--- src/rtl/bram_read_arbiter_pkg.sv ---
// Shared FSM encodings and constants for the BRAM read-port arbiter.
package bram_read_arbiter_pkg;

    typedef enum logic [0:0] {
        StIdle  = 1'b0,
        StBurst = 1'b1
    } arb_state_e;

    localparam int unsigned MAX_BURST_WIDTH = 4;

endpackage

--- src/rtl/bram_read_arbiter_rr_pick.sv ---
// Combinational circular priority picker: first pending index at or after start,
// optionally skipping one excluded index.
module bram_read_arbiter_rr_pick
    import bram_read_arbiter_pkg::*;
#(
    parameter int unsigned NUM_REQ     = 4,
    parameter int unsigned LOG_NUM_REQ = 2
) (
    input  logic [NUM_REQ-1:0]     pending,
    input  logic [LOG_NUM_REQ-1:0] start,
    input  logic                   exclude_en,
    input  logic [LOG_NUM_REQ-1:0] exclude,
    output logic                   found,
    output logic [NUM_REQ-1:0]     onehot,
    output logic [LOG_NUM_REQ-1:0] index
);

    logic [LOG_NUM_REQ-1:0] cand;

    always_comb begin
        found = 1'b0;
        index = '0;
        cand  = '0;
        // NUM_REQ is a power of two, so the index addition wraps for free.
        for (int i = 0; i < int'(NUM_REQ); i++) begin
            cand = start + LOG_NUM_REQ'(i);
            if (!found && pending[cand] && !(exclude_en && cand == exclude)) begin
                found = 1'b1;
                index = cand;
            end
        end
        onehot = found ? (NUM_REQ'(1) << index) : '0;
    end

endmodule

--- src/rtl/bram_read_arbiter.sv ---
// Burst-limited arbiter sharing one BRAM read port among NUM_REQ requesters.
// Define BRAM_ARB_FIXED_PRIO_EN for fixed (lowest index) priority instead of round-robin.
module bram_read_arbiter
    import bram_read_arbiter_pkg::*;
#(
    parameter int unsigned NUM_REQ         = 4,
    parameter int unsigned LOG_NUM_REQ     = 2,
    parameter int unsigned DATA_WIDTH      = 8,
    parameter int unsigned LOG_MAX_ADDRESS = 16,
    parameter int unsigned BRAM_LATENCY    = 1,
    parameter int unsigned MAX_BURST       = 4
) (
    input  logic                               clk,
    input  logic                               rst,
    input  logic [NUM_REQ-1:0]                 request_in,
    input  logic [NUM_REQ*LOG_MAX_ADDRESS-1:0] address_in,
    output logic [NUM_REQ-1:0]                 grant_out,
    output logic [LOG_MAX_ADDRESS-1:0]         bram_address,
    output logic                               bram_enable,
    input  logic [DATA_WIDTH-1:0]              bram_data,
    output logic [NUM_REQ-1:0]                 valid_out,
    output logic [DATA_WIDTH-1:0]              data_out
);

    localparam logic [MAX_BURST_WIDTH-1:0] MaxBurstCnt = MAX_BURST_WIDTH'(MAX_BURST);
    localparam logic [MAX_BURST_WIDTH-1:0] CntOne      = MAX_BURST_WIDTH'(1);

    arb_state_e                 state_q, state_d;
    logic [LOG_NUM_REQ-1:0]     owner_q, owner_d;
    logic [MAX_BURST_WIDTH-1:0] burst_cnt_q, burst_cnt_d;
    logic                       rst_q;
    logic                       grant_any;
    logic [LOG_NUM_REQ-1:0]     grant_idx;
    logic [NUM_REQ-1:0]         owner_onehot;

    logic                       pick_found;
    logic [NUM_REQ-1:0]         pick_onehot;
    logic [LOG_NUM_REQ-1:0]     pick_index;
    logic [LOG_NUM_REQ-1:0]     pick_start;

    logic [BRAM_LATENCY-1:0]    pipe_vld_q;
    logic [LOG_NUM_REQ-1:0]     pipe_idx_q [BRAM_LATENCY];

`ifdef BRAM_ARB_FIXED_PRIO_EN
    assign pick_start = '0;
`else
    logic [LOG_NUM_REQ-1:0] last_grant_q;

    assign pick_start = last_grant_q + LOG_NUM_REQ'(1);

    always_ff @(posedge clk) begin
        if (rst) begin
            last_grant_q <= LOG_NUM_REQ'(NUM_REQ - 1);
        end else if (grant_any) begin
            last_grant_q <= grant_idx;
        end
    end
`endif

    bram_read_arbiter_rr_pick #(
        .NUM_REQ    (NUM_REQ),
        .LOG_NUM_REQ(LOG_NUM_REQ)
    ) u_rr_pick (
        .pending   (request_in),
        .start     (pick_start),
        .exclude_en(state_q == StBurst),
        .exclude   (owner_q),
        .found     (pick_found),
        .onehot    (pick_onehot),
        .index     (pick_index)
    );

    assign owner_onehot = NUM_REQ'(1) << owner_q;

    always_comb begin
        state_d     = state_q;
        owner_d     = owner_q;
        burst_cnt_d = burst_cnt_q;
        grant_any   = 1'b0;
        grant_idx   = owner_q;
        grant_out   = '0;
        // No grants in the reset cycle nor in the one that follows it.
        if (!rst && !rst_q) begin
            unique case (state_q)
                StIdle: begin
                    if (pick_found) begin
                        grant_any   = 1'b1;
                        grant_idx   = pick_index;
                        grant_out   = pick_onehot;
                        owner_d     = pick_index;
                        burst_cnt_d = CntOne;
                        state_d     = StBurst;
                    end
                end
                StBurst: begin
                    if (request_in[owner_q] && burst_cnt_q < MaxBurstCnt) begin
                        grant_any   = 1'b1;
                        grant_out   = owner_onehot;
                        burst_cnt_d = burst_cnt_q + CntOne;
                    end else if (pick_found) begin
                        grant_any   = 1'b1;
                        grant_idx   = pick_index;
                        grant_out   = pick_onehot;
                        owner_d     = pick_index;
                        burst_cnt_d = CntOne;
                    end else if (request_in[owner_q]) begin
                        grant_any   = 1'b1;
                        grant_out   = owner_onehot;
                        burst_cnt_d = CntOne;
                    end else begin
                        state_d = StIdle;
                    end
                end
                default: state_d = StIdle;
            endcase
        end
    end

    assign bram_enable  = grant_any;
    assign bram_address = grant_any ?
        address_in[int'(grant_idx)*LOG_MAX_ADDRESS +: LOG_MAX_ADDRESS] : '0;

    always_ff @(posedge clk) begin
        if (rst) begin
            state_q     <= StIdle;
            owner_q     <= '0;
            burst_cnt_q <= '0;
            rst_q       <= 1'b1;
            pipe_vld_q  <= '0;
            for (int i = 0; i < int'(BRAM_LATENCY); i++) pipe_idx_q[i] <= '0;
        end else begin
            state_q       <= state_d;
            owner_q       <= owner_d;
            burst_cnt_q   <= burst_cnt_d;
            rst_q         <= 1'b0;
            pipe_vld_q[0] <= grant_any;
            pipe_idx_q[0] <= grant_idx;
            for (int i = 1; i < int'(BRAM_LATENCY); i++) begin
                pipe_vld_q[i] <= pipe_vld_q[i-1];
                pipe_idx_q[i] <= pipe_idx_q[i-1];
            end
        end
    end

    assign valid_out = (pipe_vld_q[BRAM_LATENCY-1] && !rst) ?
        (NUM_REQ'(1) << pipe_idx_q[BRAM_LATENCY-1]) : '0;
    assign data_out  = bram_data;

endmodule

--- config.mk ---
export PLATFORM = ihp-sg13g2
export DESIGN_NAME = bram_read_arbiter
export DESIGN_NICKNAME = d
export VERILOG_FILES = /design/src/rtl/bram_read_arbiter_pkg.sv /design/src/rtl/bram_read_arbiter_rr_pick.sv /design/src/rtl/bram_read_arbiter.sv
export SDC_FILE = /design/constraint.sdc
export NUM_CORES = 1
export LEC_CHECK = 0
export ABC_AREA = 0
export BUFFER_PORTS_ARGS = -buffer_cell sg13g2_buf_2
export CAP_MARGIN = 20
export CORE_MARGIN = 35
export CORE_UTILIZATION = 48
export CTS_BUF_LIST = sg13g2_buf_2
export CTS_CLUSTER_SIZE = 6
export DETAILED_ROUTE_END_ITERATION = 12
export PLACE_DENSITY = 0.84
export REMOVE_ABC_BUFFERS = 1
export SYNTH_ARGS = -nofsm -noshare
export SYNTH_HDL_FRONTEND = slang
export SYNTH_HIERARCHICAL = 1
export SYNTH_SLANG_ARGS = --single-unit
export TNS_END_PERCENT = 10
--- constraint.sdc ---
create_clock -name clk -period 2.6 [get_ports clk]
set_clock_uncertainty 0.05 [all_clocks]
set_input_delay 0.52 -clock clk [delete_from_list [all_inputs] [get_ports clk]]
set_output_delay 0.52 -clock clk [all_outputs]
set_load 0.01 [all_outputs]
--- ihp-sg13g2_excerpts/config.mk ---
# From ihp-sg13g2/config.mk (excerpt)
# The design's config.mk overrides what is set with ?=.
export DONT_USE_CELLS += \
sg13g2_lgcp_1 \
sg13g2_sighold \
sg13g2_slgcp_1 \
sg13g2_dfrbp_2
export IO_PLACER_V ?= Metal2
export IO_PLACER_H ?= Metal3
export CORE_MARGIN ?= 17.5
export PLACE_DENSITY ?= 0.65
export MIN_ROUTING_LAYER    ?= Metal2
export MAX_ROUTING_LAYER    ?= Metal5
--- ihp-sg13g2_excerpts/tech.lef ---
# From ihp-sg13g2/lef/sg13g2_tech.lef (excerpt)
LAYER Metal1
  TYPE ROUTING ;
  DIRECTION HORIZONTAL ;
  PITCH 0.42 ;
  WIDTH 0.16 ;
END Metal1
LAYER Metal2
  TYPE ROUTING ;
  DIRECTION VERTICAL ;
  PITCH 0.48 ;
  WIDTH 0.20 ;
END Metal2
LAYER Metal3
  TYPE ROUTING ;
  DIRECTION HORIZONTAL ;
  PITCH 0.42 ;
  WIDTH 0.20 ;
END Metal3
LAYER Metal4
  TYPE ROUTING ;
  DIRECTION VERTICAL ;
  PITCH 0.48 ;
  WIDTH 0.20 ;
END Metal4
LAYER Metal5
  TYPE ROUTING ;
  DIRECTION HORIZONTAL ;
  PITCH 0.42 ;
  WIDTH 0.20 ;
END Metal5
# From ihp-sg13g2/lef/sg13g2_stdcell.lef (excerpt)
SITE CoreSite
  CLASS CORE ;
  SIZE 0.48 BY 3.78 ;
END CoreSite
--- ihp-sg13g2_excerpts/setRC.tcl ---
# From ihp-sg13g2/setRC.tcl (excerpt)
# Resistance in kohm and capacitance in pF, per um of wire. Final timing uses extracted values instead.
set_layer_rc -layer Metal2 -resistance 2.53519E-03 -capacitance 1.69121E-04
set_layer_rc -layer Metal3 -resistance 1.54329E-03 -capacitance 1.82832E-04
set_layer_rc -layer Metal4 -resistance 6.31424E-04 -capacitance 1.66454E-04
set_layer_rc -layer Metal5 -resistance 6.84051E-04 -capacitance 8.57431E-05
set_wire_rc -signal -resistance 2.07259E-03 -capacitance 1.73072E-04
set_wire_rc -clock -resistance 2.48603E-03 -capacitance 1.44812E-04
--- ihp-sg13g2_excerpts/cells.lib ---
/* Parts of the Liberty data used for synthesis and timing (excerpt, values as in the source). It
   holds, for a selection of cell families, the type with the most total area after synthesis of run
   1. It also covers part of the worst setup path after synthesis of run 1. Delay tables are given
   for some arcs of that path, cut to the rows and columns near its slews and loads. Where several
   tables fit an arc's edges, the slowest sets its delay; tables that set no delay on this path are
   left out. Other cells, attributes and tables are omitted. */
/* ihp-sg13g2/lib/sg13g2_stdcell_typ_1p20V_25C.lib */
library (sg13g2_stdcell_typ_1p20V_25C) {
  delay_model : table_lookup;
  capacitive_load_unit (1,pf);
  leakage_power_unit : "1pW";
  time_unit : "1ns";
  voltage_unit : "1V";
  nom_temperature : 25;
  nom_voltage : 1.2;
  operating_conditions (sg13g2_stdcell_typ_1p20V_25C) {
    process : 1;
    temperature : 25;
    voltage : 1.2;
  }
  lu_table_template (TIMING_DELAY_7x7ds1) {
    variable_1 : input_net_transition;
    variable_2 : total_output_net_capacitance;
  }
  cell (sg13g2_and2_1) {
    area : 9.072;
    pin (X) {
      direction : "output";
      function : "(A*B)";
      timing () {
        related_pin : "A";
        timing_sense : positive_unate;
        timing_type : combinational;
        cell_rise (TIMING_DELAY_7x7ds1) {
          index_1 ("0.0186, 0.0966");
          index_2 ("0.001, 0.0234");
          values ( \
            "0.0662975, 0.135082", \
            "0.0984872, 0.168245" \
          );
        }
      }
    }
    pin (A) {
      direction : "input";
      capacitance : 0.00254256;
      rise_capacitance : 0.00254437;
      fall_capacitance : 0.00254074;
    }
    pin (B) {
      direction : "input";
      capacitance : 0.00253612;
      rise_capacitance : 0.0025895;
      fall_capacitance : 0.00248274;
    }
  }
  cell (sg13g2_buf_16) {
    area : 45.36;
    cell_leakage_power : 1385.39;
    pin (X) {
      direction : "output";
      function : "A";
      timing () {
        related_pin : "A";
        timing_sense : positive_unate;
        timing_type : combinational;
        cell_rise (TIMING_DELAY_7x7ds1) {
          index_1 ("0.0186, 0.0966, 0.174, 0.3294");
          index_2 ("0.001, 0.3744");
          values ( \
            "0.0559696, 0.129942", \
            "0.09361, 0.168776", \
            "0.118026, 0.195208", \
            "0.153532, 0.234971" \
          );
        }
      }
    }
    pin (A) {
      direction : "input";
      capacitance : 0.0170499;
      rise_capacitance : 0.0173358;
      fall_capacitance : 0.016764;
    }
  }
  cell (sg13g2_dfrbpq_1) {
    area : 48.9888;
    cell_leakage_power : 510.516;
    pin (Q) {
      direction : "output";
      function : "IQ";
      timing () {
        related_pin : "CLK";
        timing_sense : non_unate;
        timing_type : rising_edge;
        cell_rise (TIMING_DELAY_7x7ds1) {
          index_1 ("0.0186, 0.0966");
          index_2 ("0.001, 0.0234, 0.039");
          values ( \
            "0.156312, 0.221556, 0.264872", \
            "0.193883, 0.259702, 0.303134" \
          );
        }
      }
    }
    pin (CLK) {
      direction : "input";
      capacitance : 0.00276968;
      rise_capacitance : 0.00296935;
      fall_capacitance : 0.00253673;
    }
    pin (D) {
      direction : "input";
      capacitance : 0.00141962;
      rise_capacitance : 0.00140953;
      fall_capacitance : 0.00142972;
    }
    pin (RESET_B) {
      direction : "input";
      capacitance : 0.00508666;
      rise_capacitance : 0.00509659;
      fall_capacitance : 0.00507838;
    }
    ff (IQ,IQN) {
      clear : "RESET_B'";
      clocked_on : "CLK";
      next_state : "D";
    }
  }
  cell (sg13g2_mux4_1) {
    area : 38.1024;
    cell_leakage_power : 464.975;
    pin (X) {
      direction : "output";
      function : "(A0*(!S0*!S1))+(A1*(S0*!S1))+(A2*(!S0*S1))+(A3*(S0*S1))";
      timing () {
        related_pin : "S0";
        timing_sense : negative_unate;
        timing_type : combinational;
        when : "(A2 * !A3 * S1)";
        cell_rise (TIMING_DELAY_7x7ds1) {
          index_1 ("0.0186, 0.0966, 0.174");
          index_2 ("0.001, 0.0234, 0.039");
          values ( \
            "0.175779, 0.256402, 0.301511", \
            "0.21308, 0.294029, 0.338883", \
            "0.238237, 0.318773, 0.363891" \
          );
        }
      }
    }
    pin (A0) {
      direction : "input";
      capacitance : 0.0027824;
      rise_capacitance : 0.00282588;
      fall_capacitance : 0.00273892;
    }
    pin (A1) {
      direction : "input";
      capacitance : 0.00275974;
      rise_capacitance : 0.00280055;
      fall_capacitance : 0.00271894;
    }
    pin (A2) {
      direction : "input";
      capacitance : 0.00278105;
      rise_capacitance : 0.0028228;
      fall_capacitance : 0.0027393;
    }
    pin (A3) {
      direction : "input";
      capacitance : 0.00284281;
      rise_capacitance : 0.00288339;
      fall_capacitance : 0.00280222;
    }
    pin (S0) {
      direction : "input";
      capacitance : 0.00824878;
      rise_capacitance : 0.00983066;
      fall_capacitance : 0.0066669;
    }
    pin (S1) {
      direction : "input";
      capacitance : 0.00501805;
      rise_capacitance : 0.0050733;
      fall_capacitance : 0.0049628;
    }
  }
  cell (sg13g2_nor3_2) {
    area : 16.3296;
    pin (Y) {
      direction : "output";
      function : "!(A+B+C)";
      timing () {
        related_pin : "A";
        timing_sense : negative_unate;
        timing_type : combinational;
        cell_rise (TIMING_DELAY_7x7ds1) {
          index_1 ("0.0186, 0.0966");
          index_2 ("0.001, 0.0468");
          values ( \
            "0.0698204, 0.274513", \
            "0.0948904, 0.301871" \
          );
        }
      }
    }
    pin (A) {
      direction : "input";
      capacitance : 0.00575969;
      rise_capacitance : 0.00569391;
      fall_capacitance : 0.00582547;
    }
    pin (B) {
      direction : "input";
      capacitance : 0.0057518;
      rise_capacitance : 0.00575015;
      fall_capacitance : 0.00575344;
    }
    pin (C) {
      direction : "input";
      capacitance : 0.00557185;
      rise_capacitance : 0.00574315;
      fall_capacitance : 0.00540054;
    }
  }
}
# Use of the excerpt's cells after synthesis of run 1
synth_cell_usage:
  columns: ["lib_cell", "count", "area_um2"]
  rows:
  - ["mux4_1", 17, 647.7]
  - ["dfrbpq_1", 10, 489.9]
  - ["buf_16", 6, 272.2]
  - ["and2_1", 25, 226.8]
  - ["nor3_2", 1, 16.3]
  - ["types not in the excerpt (27)", 116, 1240.9]
  - ["total", 175, 2893.8]

# Slew, load and delay along the worst setup path after synthesis of run 1
# OpenSTA, ideal clock, no wires.
synth_path_start:
  kind: "reg-to-output"
  launch_clock_arrival_ns: 0.0000
synth_arcs:
  columns: ["lib_cell", "pins", "edges", "input_slew_ns", "output_load_pF", "cell_delay_ns", "out_arrival_ns"]
  rows:
  - ["dfrbpq_1", "CLK to Q", "rise to rise", 0.0000, 0.0086, 0.1695, 0.1695]
  - ["xor2_1", "A to X", "rise to rise", 0.0464, 0.0173, 0.1824, 0.3519]
  - ["buf_16", "A to X", "rise to rise", 0.1703, 0.0314, 0.1231, 0.4750]
  - ["xnor2_1", "A to Y", "rise to rise", 0.0291, 0.0133, 0.1309, 0.6060]
  - ["mux2_1", "S to X", "rise to rise", 0.1527, 0.0049, 0.1426, 0.7486]
  - ["and2_1", "A to X", "rise to rise", 0.0402, 0.0050, 0.0874, 0.8360]
  - ["nand3b_1", "A_N to Y", "rise to rise", 0.0347, 0.0085, 0.0836, 0.9196]
  - ["nand2_2", "A to Y", "rise to fall", 0.0656, 0.0144, 0.0734, 0.9930]
  - ["nor3_2", "A to Y", "fall to rise", 0.0617, 0.0173, 0.1569, 1.1499]
  - ["mux2_2", "S to X", "rise to fall", 0.1439, 0.0168, 0.2334, 1.3833]
  - ["buf_16", "A to X", "fall to fall", 0.0589, 0.0701, 0.0947, 1.4780]
  - ["buf_16", "A to X", "fall to fall", 0.0302, 0.0584, 0.0789, 1.5569]
  - ["mux4_1", "S0 to X", "fall to rise", 0.0272, 0.0026, 0.1856, 1.7425]
  - ["and2_1", "B to X", "rise to rise", 0.0338, 0.0100, 0.1046, 1.8471]
synth_path_end:
  t_arrival_ns: 1.8471
  t_required_ns: 2.0300
  path_slack_ns: 0.1829

==> flow_metrics.tcl, run 1 <==
set metrics [dict create \
    outcome "finished with violations" \
    violations "negative setup slack" \
    synthDominantCellAreaShare_pct 22.38 \
    num_rows 19 \
    layout_commonest_cell "buf_2" \
    cts.root.buffer_cell "buf_2" \
    mostFrequentLayoutCells "buf_2, and2_1, buf_1" \
    path_clk_slew_ns 0.06 \
    yosys_warnings 4 \
    cp_cell_sequence "xor2_1 > xnor2_1 > buf_2 > mux2_2 > a22oi_1 > nand3b_1 > nand2_2 > nor3_2 > mux2_2 > buf_16 > mux4_1 > and2_1 > buf_2" \
    p_switching_uw 225.6 \
    ant_nets 0 \
    ir_drop_mv 2.087 \
    final_layout_size_suffix_gt1_share_pct 42.03 \
    syn_area_um2 2894 \
    first_global_vias 1648 \
    cp-start-kind "register" \
    synth_xor_area_share_pct 1.505 \
    dr_wl_metal4_um 162 \
    hold_buffers 0 \
    worst_slew_pin_slew_ns 0.1732 \
    final_area_um2 3787 \
    ys_seq_area_share_pct 16.93 \
    synthCells 175 \
    final-seq-area_um2 493.5 \
    start_util_pct 52.14 \
    p_clk_share_pct 7.0 \
    report.final.slew_viol_count 0 \
    cap_violations 0 \
    max-slew-margin-rel_pct 93.09 \
    grt_first_pass_wirelength_um 12630 \
    cts_sinks 10 \
    finalCritPeriodShare_pct 100.0 \
    synth_area_leaders "mux4_1, dfrbpq_1, buf_16, and2_1, mux2_1" \
    fillers 287 \
    synth_cell_types 32 \
    hold_ws_ns 0.2675 \
    powerDensity_nw_per_um2 197.4 \
    avgSynthCellArea_um2 16.54 \
    wl_metal2_um 6049 \
    worstPathMaxFanout 8 \
    p_sw_share_pct 30.17 \
    die_h_um 147.6 \
    antenna_found_initial 0 \
    clk_latency_ns 0.16 \
    grt_remaining_overflow 0 \
    chipWidth_um 147.6 \
    p_leak_nw 137.9 \
    areaGrowthSynthToFinish_pct 30.85 \
    period_needed_ns 2.601 \
    core_um2 5550 \
    multi_input_area_um2 1925 \
    grt_max_degree 9 \
    finalPower_uw 747.6 \
    ys_ff_latch 10 \
    hold_viol_final 0 \
    synth_compound_area_share_pct 8.395 \
    port_buffers 94 \
    grt_usage_pct 5.332 \
    yosysTopAreaCell "mux4_1" \
    cts_tree "done" \
    synthMuxAreaShare_pct 32.23 \
    post_dp_cell_area_um2 3580 \
    die_area_um2 21800 \
    num_io_pins 111 \
    cp_slowest_stage_delay_ns 0.22 \
    power.share.sequential_pct 30.4 \
    num_antenna_cells 0 \
    h-tree-depth 1 \
    routabilityCongestion 0.5742 \
    arrival_ns 2.03 \
    rsz0062_at_grt "true" \
    dp_hpwl_um 8208 \
    setup_viol_count_final 2 \
    synth-simple-area-share_pct 24.26 \
    wl_metal3_um 3124 \
    drt_iter0_drc 101 \
    cts_buffer_depth 2 \
    drt-pass1-iter-count 4 \
    required_ns 2.03 \
    crit_type "register to output pin" \
    fin_ws_ns -0.0006224 \
    synth_comb_area_leader "multiplexers" \
    p_int_uw 521.9 \
    slowest_stage "mux4_1" \
    drc_errors 0 \
    end_kind "output pin" \
    wl_per_cell_um 31.65 \
    nets 375 \
    fin_tns_setup_ns -0.0006477 \
    wl_um 9336 \
    fmax_mhz 384.5 \
    vias 1639 \
    viasPerCell 5.556 \
    min_path_type "register to register" \
    tapCellCount 0 \
    combPwrFrac_pct 62.5 \
    cts_made_buffers 3 \
    drv_fanout 0 \
]
[kinds of logic after synthesis]
| logic type | Yosys count |
|---|---|
| buf+inv | 29 |
| xor+xnor | 3 |
| compound gates | 24 |
| other cells | 1 |
| mux | 32 |
| flops | 10 |
| simple gates | 76 |
[through the flow]
stage	instances	setup slack [ns]	utilization (%)
2_1_floorplan	164	-0.1627	-
3_3_place_gp	280	0.02358	64.50
3_5_place_dp	280	-0.01212	64.50
4_1_cts	288	0.0003095	66.13
5_1_grt	295	-0.1545	68.22
6_report	295	-0.0006224	68.22
[critical path: cells and delay by family (launching register included)]
kind            cells  cell delay (ns)
mux                 3             0.63
compound gates      1             0.10
simple gates        4             0.34
xor+xnor            2             0.27
flops               1             0.21
buf+inv             3             0.32
[layer usage]
layer	up-vias	track usage, %	part of all wire, %
Metal1	876	-	-
Metal2	729	15.71	65
Metal3	34	6.602	33
Metal4	0	0	1.7
Metal5	-	0	0
[final timing paths]
kind                    from               end  slack, ns  depth (start not counted)
min reg2reg            rst_q           state_q       0.27                          2
max reg2reg  last_grant_q[0]   last_grant_q[1]       0.59                         13
max          last_grant_q[0]  bram_address[13]    -0.0006                         13
min                    rst_q           state_q       0.27                          2
[final cells by class]
cell class,count,area share [%]
multi-input combinational,135,50.84
tie,10,1.917
clock buffer,3,0.7187
inverter,9,1.342
sequential,10,13.03
timing repair buffer,128,32.15
[what timing repair did]
item	4_1_cts	5_1_grt
pin swaps	2	6
setup buffers	5	7
gates cloned	0	0
endpoints found under the setup margin	16	16
resized for setup	5	6
[synth_stat cells]
| cell | n |
|---|---|
| and4_1 | 1 |
| nand2_1 | 10 |
| mux2_1 | 8 |
| or2_1 | 2 |
| xor2_1 | 1 |
| buf_16 | 6 |
| buf_1 | 8 |
| nand2_2 | 1 |
| buf_4 | 5 |
| nor2_1 | 7 |
| a221oi_1 | 1 |
| inv_1 | 9 |
| a21o_1 | 3 |
| and3_2 | 2 |
| mux4_1 | 17 |
| mux2_2 | 7 |
| nand3b_1 | 5 |
| and2_1 | 25 |
| nor3_1 | 4 |
| a22oi_1 | 5 |
| nor2b_1 | 4 |
| nand4_1 | 1 |
| xnor2_1 | 2 |
| nor3_2 | 1 |
| dfrbpq_1 | 10 |
| or2_2 | 1 |
| a21oi_1 | 7 |
| o21ai_1 | 8 |
| nand2b_1 | 5 |
| buf_8 | 1 |
| nand3_1 | 7 |
| tiehi | 1 |
[sequential cells by signal (all words and copies together), names as in the netlist]
register      count
state_q           1
burst_cnt_q       3
owner_q           2
rst_q             1
pipe_vld_q        1
last_grant_q      2
[power by group through the flow]
stage	combinational, mW	sequential (mW)	clock (mW)
6_report	0.468	0.228	0.0525
4_1_cts	0.439	0.226	0.0526
2_1_floorplan	0.289	0.232	0
5_1_grt	0.500	0.228	0.0598
3_5_place_dp	0.424	0.229	0
3_3_place_gp	0.416	0.229	0
No activity file was read; power rests on OpenSTA's default activity.
==> run 2, diff against run 1 <==
--- a/config.mk
+++ b/config.mk
@@ -6,14 +6,14 @@
 export NUM_CORES = 1
 export LEC_CHECK = 0
 export ABC_AREA = 0
-export BUFFER_PORTS_ARGS = -buffer_cell sg13g2_buf_2
-export CAP_MARGIN = 20
 export CORE_MARGIN = 35
-export CORE_UTILIZATION = 48
+export CORE_UTILIZATION = 55
 export CTS_BUF_LIST = sg13g2_buf_2
+export CTS_CLUSTER_DIAMETER = 40
 export CTS_CLUSTER_SIZE = 6
 export DETAILED_ROUTE_END_ITERATION = 12
-export PLACE_DENSITY = 0.84
+export DONT_BUFFER_PORTS = 1
+export PLACE_DENSITY = 0.7
 export REMOVE_ABC_BUFFERS = 1
 export SYNTH_ARGS = -nofsm -noshare
 export SYNTH_HDL_FRONTEND = slang
==> run 2 against run 1 <==
The flow still finishes with violations (negative setup slack). Critical path depth decreased by 1. Non-clock buffer count decreased by 96. Sequential power barely moved. Clock power rose by 3%. Register-to-register slack worse by 0.03 ns. Cell count fell by 33%. Critical path type unchanged.
==> flow_metrics.tcl, run 2 (synthesized netlist as in run 1, its figures left out) <==
set metrics [dict create \
    grt_usage_pct 5.124 \
    arrival_ns 2.05 \
    ant_nets 0 \
    port_buffers 0 \
    areaGrowthSynthToFinish_pct -0.8151 \
    top_regs "burst_cnt_q (3), last_grant_q (2), owner_q (2)" \
    worst_slew_pin_slew_ns 0.3277 \
    cap_violations 0 \
    r2r_slack_ns 0.56 \
    finalPower_uw 671.2 \
    num_antenna_cells 0 \
    rr_startpoint "last_grant_q[1]" \
    fillers 276 \
    min_path_type "register to register" \
    nets 279 \
    viasPerCell 7.116 \
    num_rows 18 \
    first_global_vias 1351 \
    regMostFlops "burst_cnt_q" \
    mostFrequentLayoutCells "buf_1, and2_1, mux4_1" \
    max-slew-margin-rel_pct 86.93 \
    violations "negative setup slack" \
    grt_remaining_overflow 0 \
    outcome "finished with violations" \
    wl_um 8311 \
    r2r_end "burst_cnt_q[1]" \
    cts_buffer_depth 2 \
    final-seq-area_um2 493.5 \
    cts_made_buffers 3 \
    routabilityCongestion 0.5737 \
    core_um2 4932 \
    post_dp_cell_area_um2 2698 \
    clk_latency_ns 0.16 \
    rsz0062_at_grt "true" \
    fmax_mhz 381.4 \
    largest_reg_flops 3 \
    hold_buffers 0 \
    rr_worst_depth 13 \
    vias 1416 \
    worstSetupEndpoint "bram_address[13]" \
    cts_sinks 10 \
    hold_viol_final 0 \
    p_leak_nw 143.3 \
    setup_viol_count_final 15 \
    start_util_pct 58.68 \
    dp_hpwl_um 7271 \
    die_h_um 142.5 \
    report.final.slew_viol_count 0 \
    drc_errors 0 \
    required_ns 2.03 \
    drv_fanout 0 \
    antenna_found_initial 0 \
    powerDensity_nw_per_um2 233.9 \
    finalCritPeriodShare_pct 100.8 \
    die_area_um2 20320 \
    h-tree-depth 1 \
    cp-start-kind "register" \
    worstPathMaxFanout 8 \
    drt_iter0_drc 122 \
    tapCellCount 0 \
    period_needed_ns 2.622 \
    wl_per_cell_um 41.76 \
    num_io_pins 111 \
    grt_first_pass_wirelength_um 10990 \
    ir_drop_mv 1.861 \
    grt_max_degree 12 \
    final_layout_size_suffix_gt1_share_pct 17.59 \
    cts_tree "done" \
    startpoint "last_grant_q[1]" \
    final_area_um2 2870 \
    fin_ws_ns -0.02195 \
    crit_type "register to output pin" \
    final_util_pct 58.20 \
    end_kind "output pin" \
    multi_input_area_um2 1945 \
    drt-pass1-iter-count 4 \
    cts.root.buffer_cell "buf_2" \
    chipWidth_um 142.5 \
    path_clk_slew_ns 0.06 \
    layout_commonest_cell "buf_1" \
]
[run 2: cell count changes in the layout (fill, tap and decap cells not counted), sizes merged]
cell | before | now
buf | 131 | 35
[run 2: cell type report]
class | count | area share, %
repair buffers | 32 | 9.798
flip-flops and latches | 10 | 17.19
multi-input cells | 135 | 67.76
inverters | 9 | 1.770
clock buffers | 3 | 0.9482
tie cells | 10 | 2.528
[run 2: how the worst min path moves through the flow]
stage                      to      startpoint  cells past startpoint  slack (ns)
2_1_floorplan  burst_cnt_q[2]  burst_cnt_q[2]                      2        0.23
3_3_place_gp          state_q           rst_q                      2        0.24
3_5_place_dp          state_q           rst_q                      2        0.25
4_1_cts               state_q           rst_q                      2        0.26
5_1_grt               state_q           rst_q                      2        0.29
6_report              state_q           rst_q                      2        0.26
[run 2: what timing repair did]
action	4_1_cts	5_1_grt
gates resized for setup	3	10
pin swaps	7	5
setup buffers	10	5
endpoints found under the setup margin	16	16
[run 2: critical path, cell delays in order, from the launching register on]
cell,delay [ns]
dfrbpq_2,0.21
xor2_1,0.18
xnor2_1,0.13
buf_2,0.12
mux2_2,0.20
a22oi_1,0.11
nand3b_1,0.15
nand2_2,0.09
nor3_2,0.06
mux2_2,0.18
buf_8,0.12
mux4_1,0.23
and2_2,0.11
[run 2: stage by stage]
step	hold slack, ns	std cells	TNS [ns]	worst slack, ns
floorplan	0.2261	164	-2.603	-0.1627
global placement	0.2416	181	0	0.1168
detailed placement	0.2454	181	0	0.009211
CTS	0.2644	194	0	0.006694
global route	0.2890	199	-1.720	-0.1157
finish	0.2605	199	-0.1721	-0.02195
[run 2: per-layer routing]
layer	up-vias	share of wire [%]	GRT usage, %	wire length, um
Metal1	687	-	-	-
Metal2	680	62	14.39	5191
Metal3	49	35	6.931	2906
Metal4	0	2.6	0	214
Metal5	-	0	0	0
[run 2: report_power, final]
group	switching [mW]	internal [mW]	total [mW]
combinational	0.170	0.220	0.390
sequential	0.00694	0.220	0.227
clock	0.0312	0.0230	0.0542
==> run 3, diff against run 2 <==
--- a/config.mk
+++ b/config.mk
@@ -6,9 +6,7 @@
 export NUM_CORES = 1
 export LEC_CHECK = 0
 export ABC_AREA = 0
-export CORE_MARGIN = 35
 export CORE_UTILIZATION = 55
-export CTS_BUF_LIST = sg13g2_buf_2
 export CTS_CLUSTER_DIAMETER = 40
 export CTS_CLUSTER_SIZE = 6
 export DETAILED_ROUTE_END_ITERATION = 12
==> run 3 against run 2 <==
The flow now finishes without violations. Die area down 43%. Flip-flop and latch count stayed put. Utilization grew 2.2 points. Cell count rose by 2.0%. Wire length down 18%. Worst setup slack improved by 0.052 ns. Clock power rose by 36%. Global-route usage grew 2.4 points. Design area rose by 3.0%. Fmax is 2.0% higher. Register-to-register slack worse by 0.08 ns. Sequential share of layout area is 0.51 points lower. Critical path type unchanged. Largest cell class unchanged. Largest power group unchanged.
==> flow_metrics.tcl, run 3 (synthesized netlist as in run 1, its figures left out) <==
set metrics [dict create \
    p_leak_nw 139.6 \
    wl_per_cell_um 33.60 \
    die_area_um2 11560 \
    path_clk_slew_ns 0.04 \
    startpoint "last_grant_q[0]" \
    p_sw_share_pct 29.62 \
    ant_nets 0 \
    cp_cell_sequence "xor2_1 > xnor2_1 > buf_1 > nand3_1 > buf_2 > a22oi_1 > nand2b_1 > nand3_1 > mux2_2 > buf_8 > mux4_1 > and2_2" \
    worstHoldStart "rst_q" \
    crit_type "register to output pin" \
    end_kind "output pin" \
    required_ns 2.03 \
    drc_errors 0 \
    slowest_stage "mux2_2" \
    finalCritPeriodShare_pct 98.85 \
    rr_startpoint "last_grant_q[0]" \
    num_io_pins 111 \
    top_regs "burst_cnt_q (3), last_grant_q (2), owner_q (2)" \
    cts_made_buffers 3 \
    cts_sinks 10 \
    hold_buffers 0 \
    drt_iter0_drc 128 \
    hold_viol_final 0 \
    finalPower_uw 707.6 \
    clk_latency_ns 0.16 \
    cts.root.buffer_cell "buf_4" \
    num_antenna_cells 0 \
    report.final.slew_viol_count 0 \
    regMostFlops "burst_cnt_q" \
    drv_fanout 0 \
    hold_ws_ns 0.2609 \
    fin_tns_setup_ns 0 \
    final_layout_size_suffix_gt1_share_pct 21.18 \
    dp_hpwl_um 5751 \
    drt-pass1-iter-count 4 \
    max-slew-margin-rel_pct 89.52 \
    p_clk_share_pct 10.4 \
    grt_usage_pct 7.560 \
    num_rows 18 \
    period_needed_ns 2.570 \
    layout_commonest_cell "buf_1" \
    grt_remaining_overflow 0 \
    viasPerCell 7.015 \
    powerDensity_nw_per_um2 239.2 \
    fin_ws_ns 0.02992 \
    wl_um 6821 \
    tapCellCount 0 \
    min_path_type "register to register" \
    antenna_found_initial 0 \
    vias 1424 \
    combPwrFrac_pct 57.3 \
    p_int_uw 497.8 \
    ir_drop_mv 2.023 \
    p_switching_uw 209.6 \
    worst_slew_pin_slew_ns 0.2629 \
    port_buffers 0 \
    areaGrowthSynthToFinish_pct 2.194 \
    core_um2 4899 \
    outcome "finished, final reports clean" \
    rsz0062_at_grt "true" \
    grt_max_degree 12 \
    cp_slowest_stage_delay_ns 0.22 \
    mostFrequentLayoutCells "buf_1, mux4_1, and2_2" \
    cts_tree "done" \
    arrival_ns 2.00 \
    fmax_mhz 389.1 \
    die_h_um 107.5 \
    setup_viol_count_final 0 \
    nets 283 \
    first_global_vias 1327 \
    start_util_pct 59.07 \
    crit_top_cell "nand3_1" \
    largest_reg_flops 3 \
    worstPathMaxFanout 7 \
    h-tree-depth 1 \
    cts_buffer_depth 2 \
    cp-start-kind "register" \
    chipWidth_um 107.5 \
    power.share.sequential_pct 32.3 \
    cap_violations 0 \
    routabilityCongestion 0.6347 \
    grt_first_pass_wirelength_um 9518 \
    place_ws_ns 0.07982 \
]
run 3: layer usage:
layer / GRT usage [%] / routed length, um / vias to the layer above
Metal4: 0 / 175 / 0
Metal5: 0 / 0 / -
Metal3: 10.61 / 2491 / 50
Metal2: 20.91 / 4153 / 679
Metal1: - / - / 695
run 3: stage by stage:
step	util, %	instances	cell area (um2)
after floorplan	-	164	2533
after global placement	54.85	183	2687
after detailed placement	54.85	183	2687
after CTS	56.44	187	2765
after global routing	60.37	203	2957
final	60.37	203	2957
run 3: critical path: cells and delay by family (launching register included):
| kind | cells | cell delay, ns |
|---|---|---|
| flops | 1 | 0.19 |
| compound gates | 1 | 0.08 |
| simple gates | 4 | 0.44 |
| mux | 2 | 0.42 |
| buf+inv | 3 | 0.37 |
| xor+xnor | 2 | 0.32 |
run 3: power by group through the flow:
stage | registers (mW) | clock network, mW | logic (mW)
3_5_place_dp | 0.229 | 0 | 0.352
2_1_floorplan | 0.232 | 0 | 0.289
6_report | 0.228 | 0.0735 | 0.406
5_1_grt | 0.230 | 0.0808 | 0.434
3_3_place_gp | 0.229 | 0 | 0.344
4_1_cts | 0.227 | 0.0741 | 0.363
run 3: path summary, 6_finish.rpt:
check / end / slack [ns] / cells past startpoint
setup / recovery: bram_address[4] / 0.03 / 12
hold / removal: state_q / 0.26 / 2
setup reg to reg: last_grant_q[1] / 0.48 / 13
hold reg to reg: state_q / 0.26 / 2
run 3: cell type report:
cell class	instances	area (um2)
tie	10	72.58
fill	263	1941
multi-input combinational	135	1952
inverter	9	52.62
timing repair buffer	36	342.9
sequential	10	493.5
clock buffer	3	43.55
run 3: what timing repair did:
action	4_1_cts	5_1_grt
setup buffers	1	16
setup endpoints to repair	15	16
hold endpoints to repair	0	0
pin swaps	0	5
resized for setup	5	25
cloned	0	0
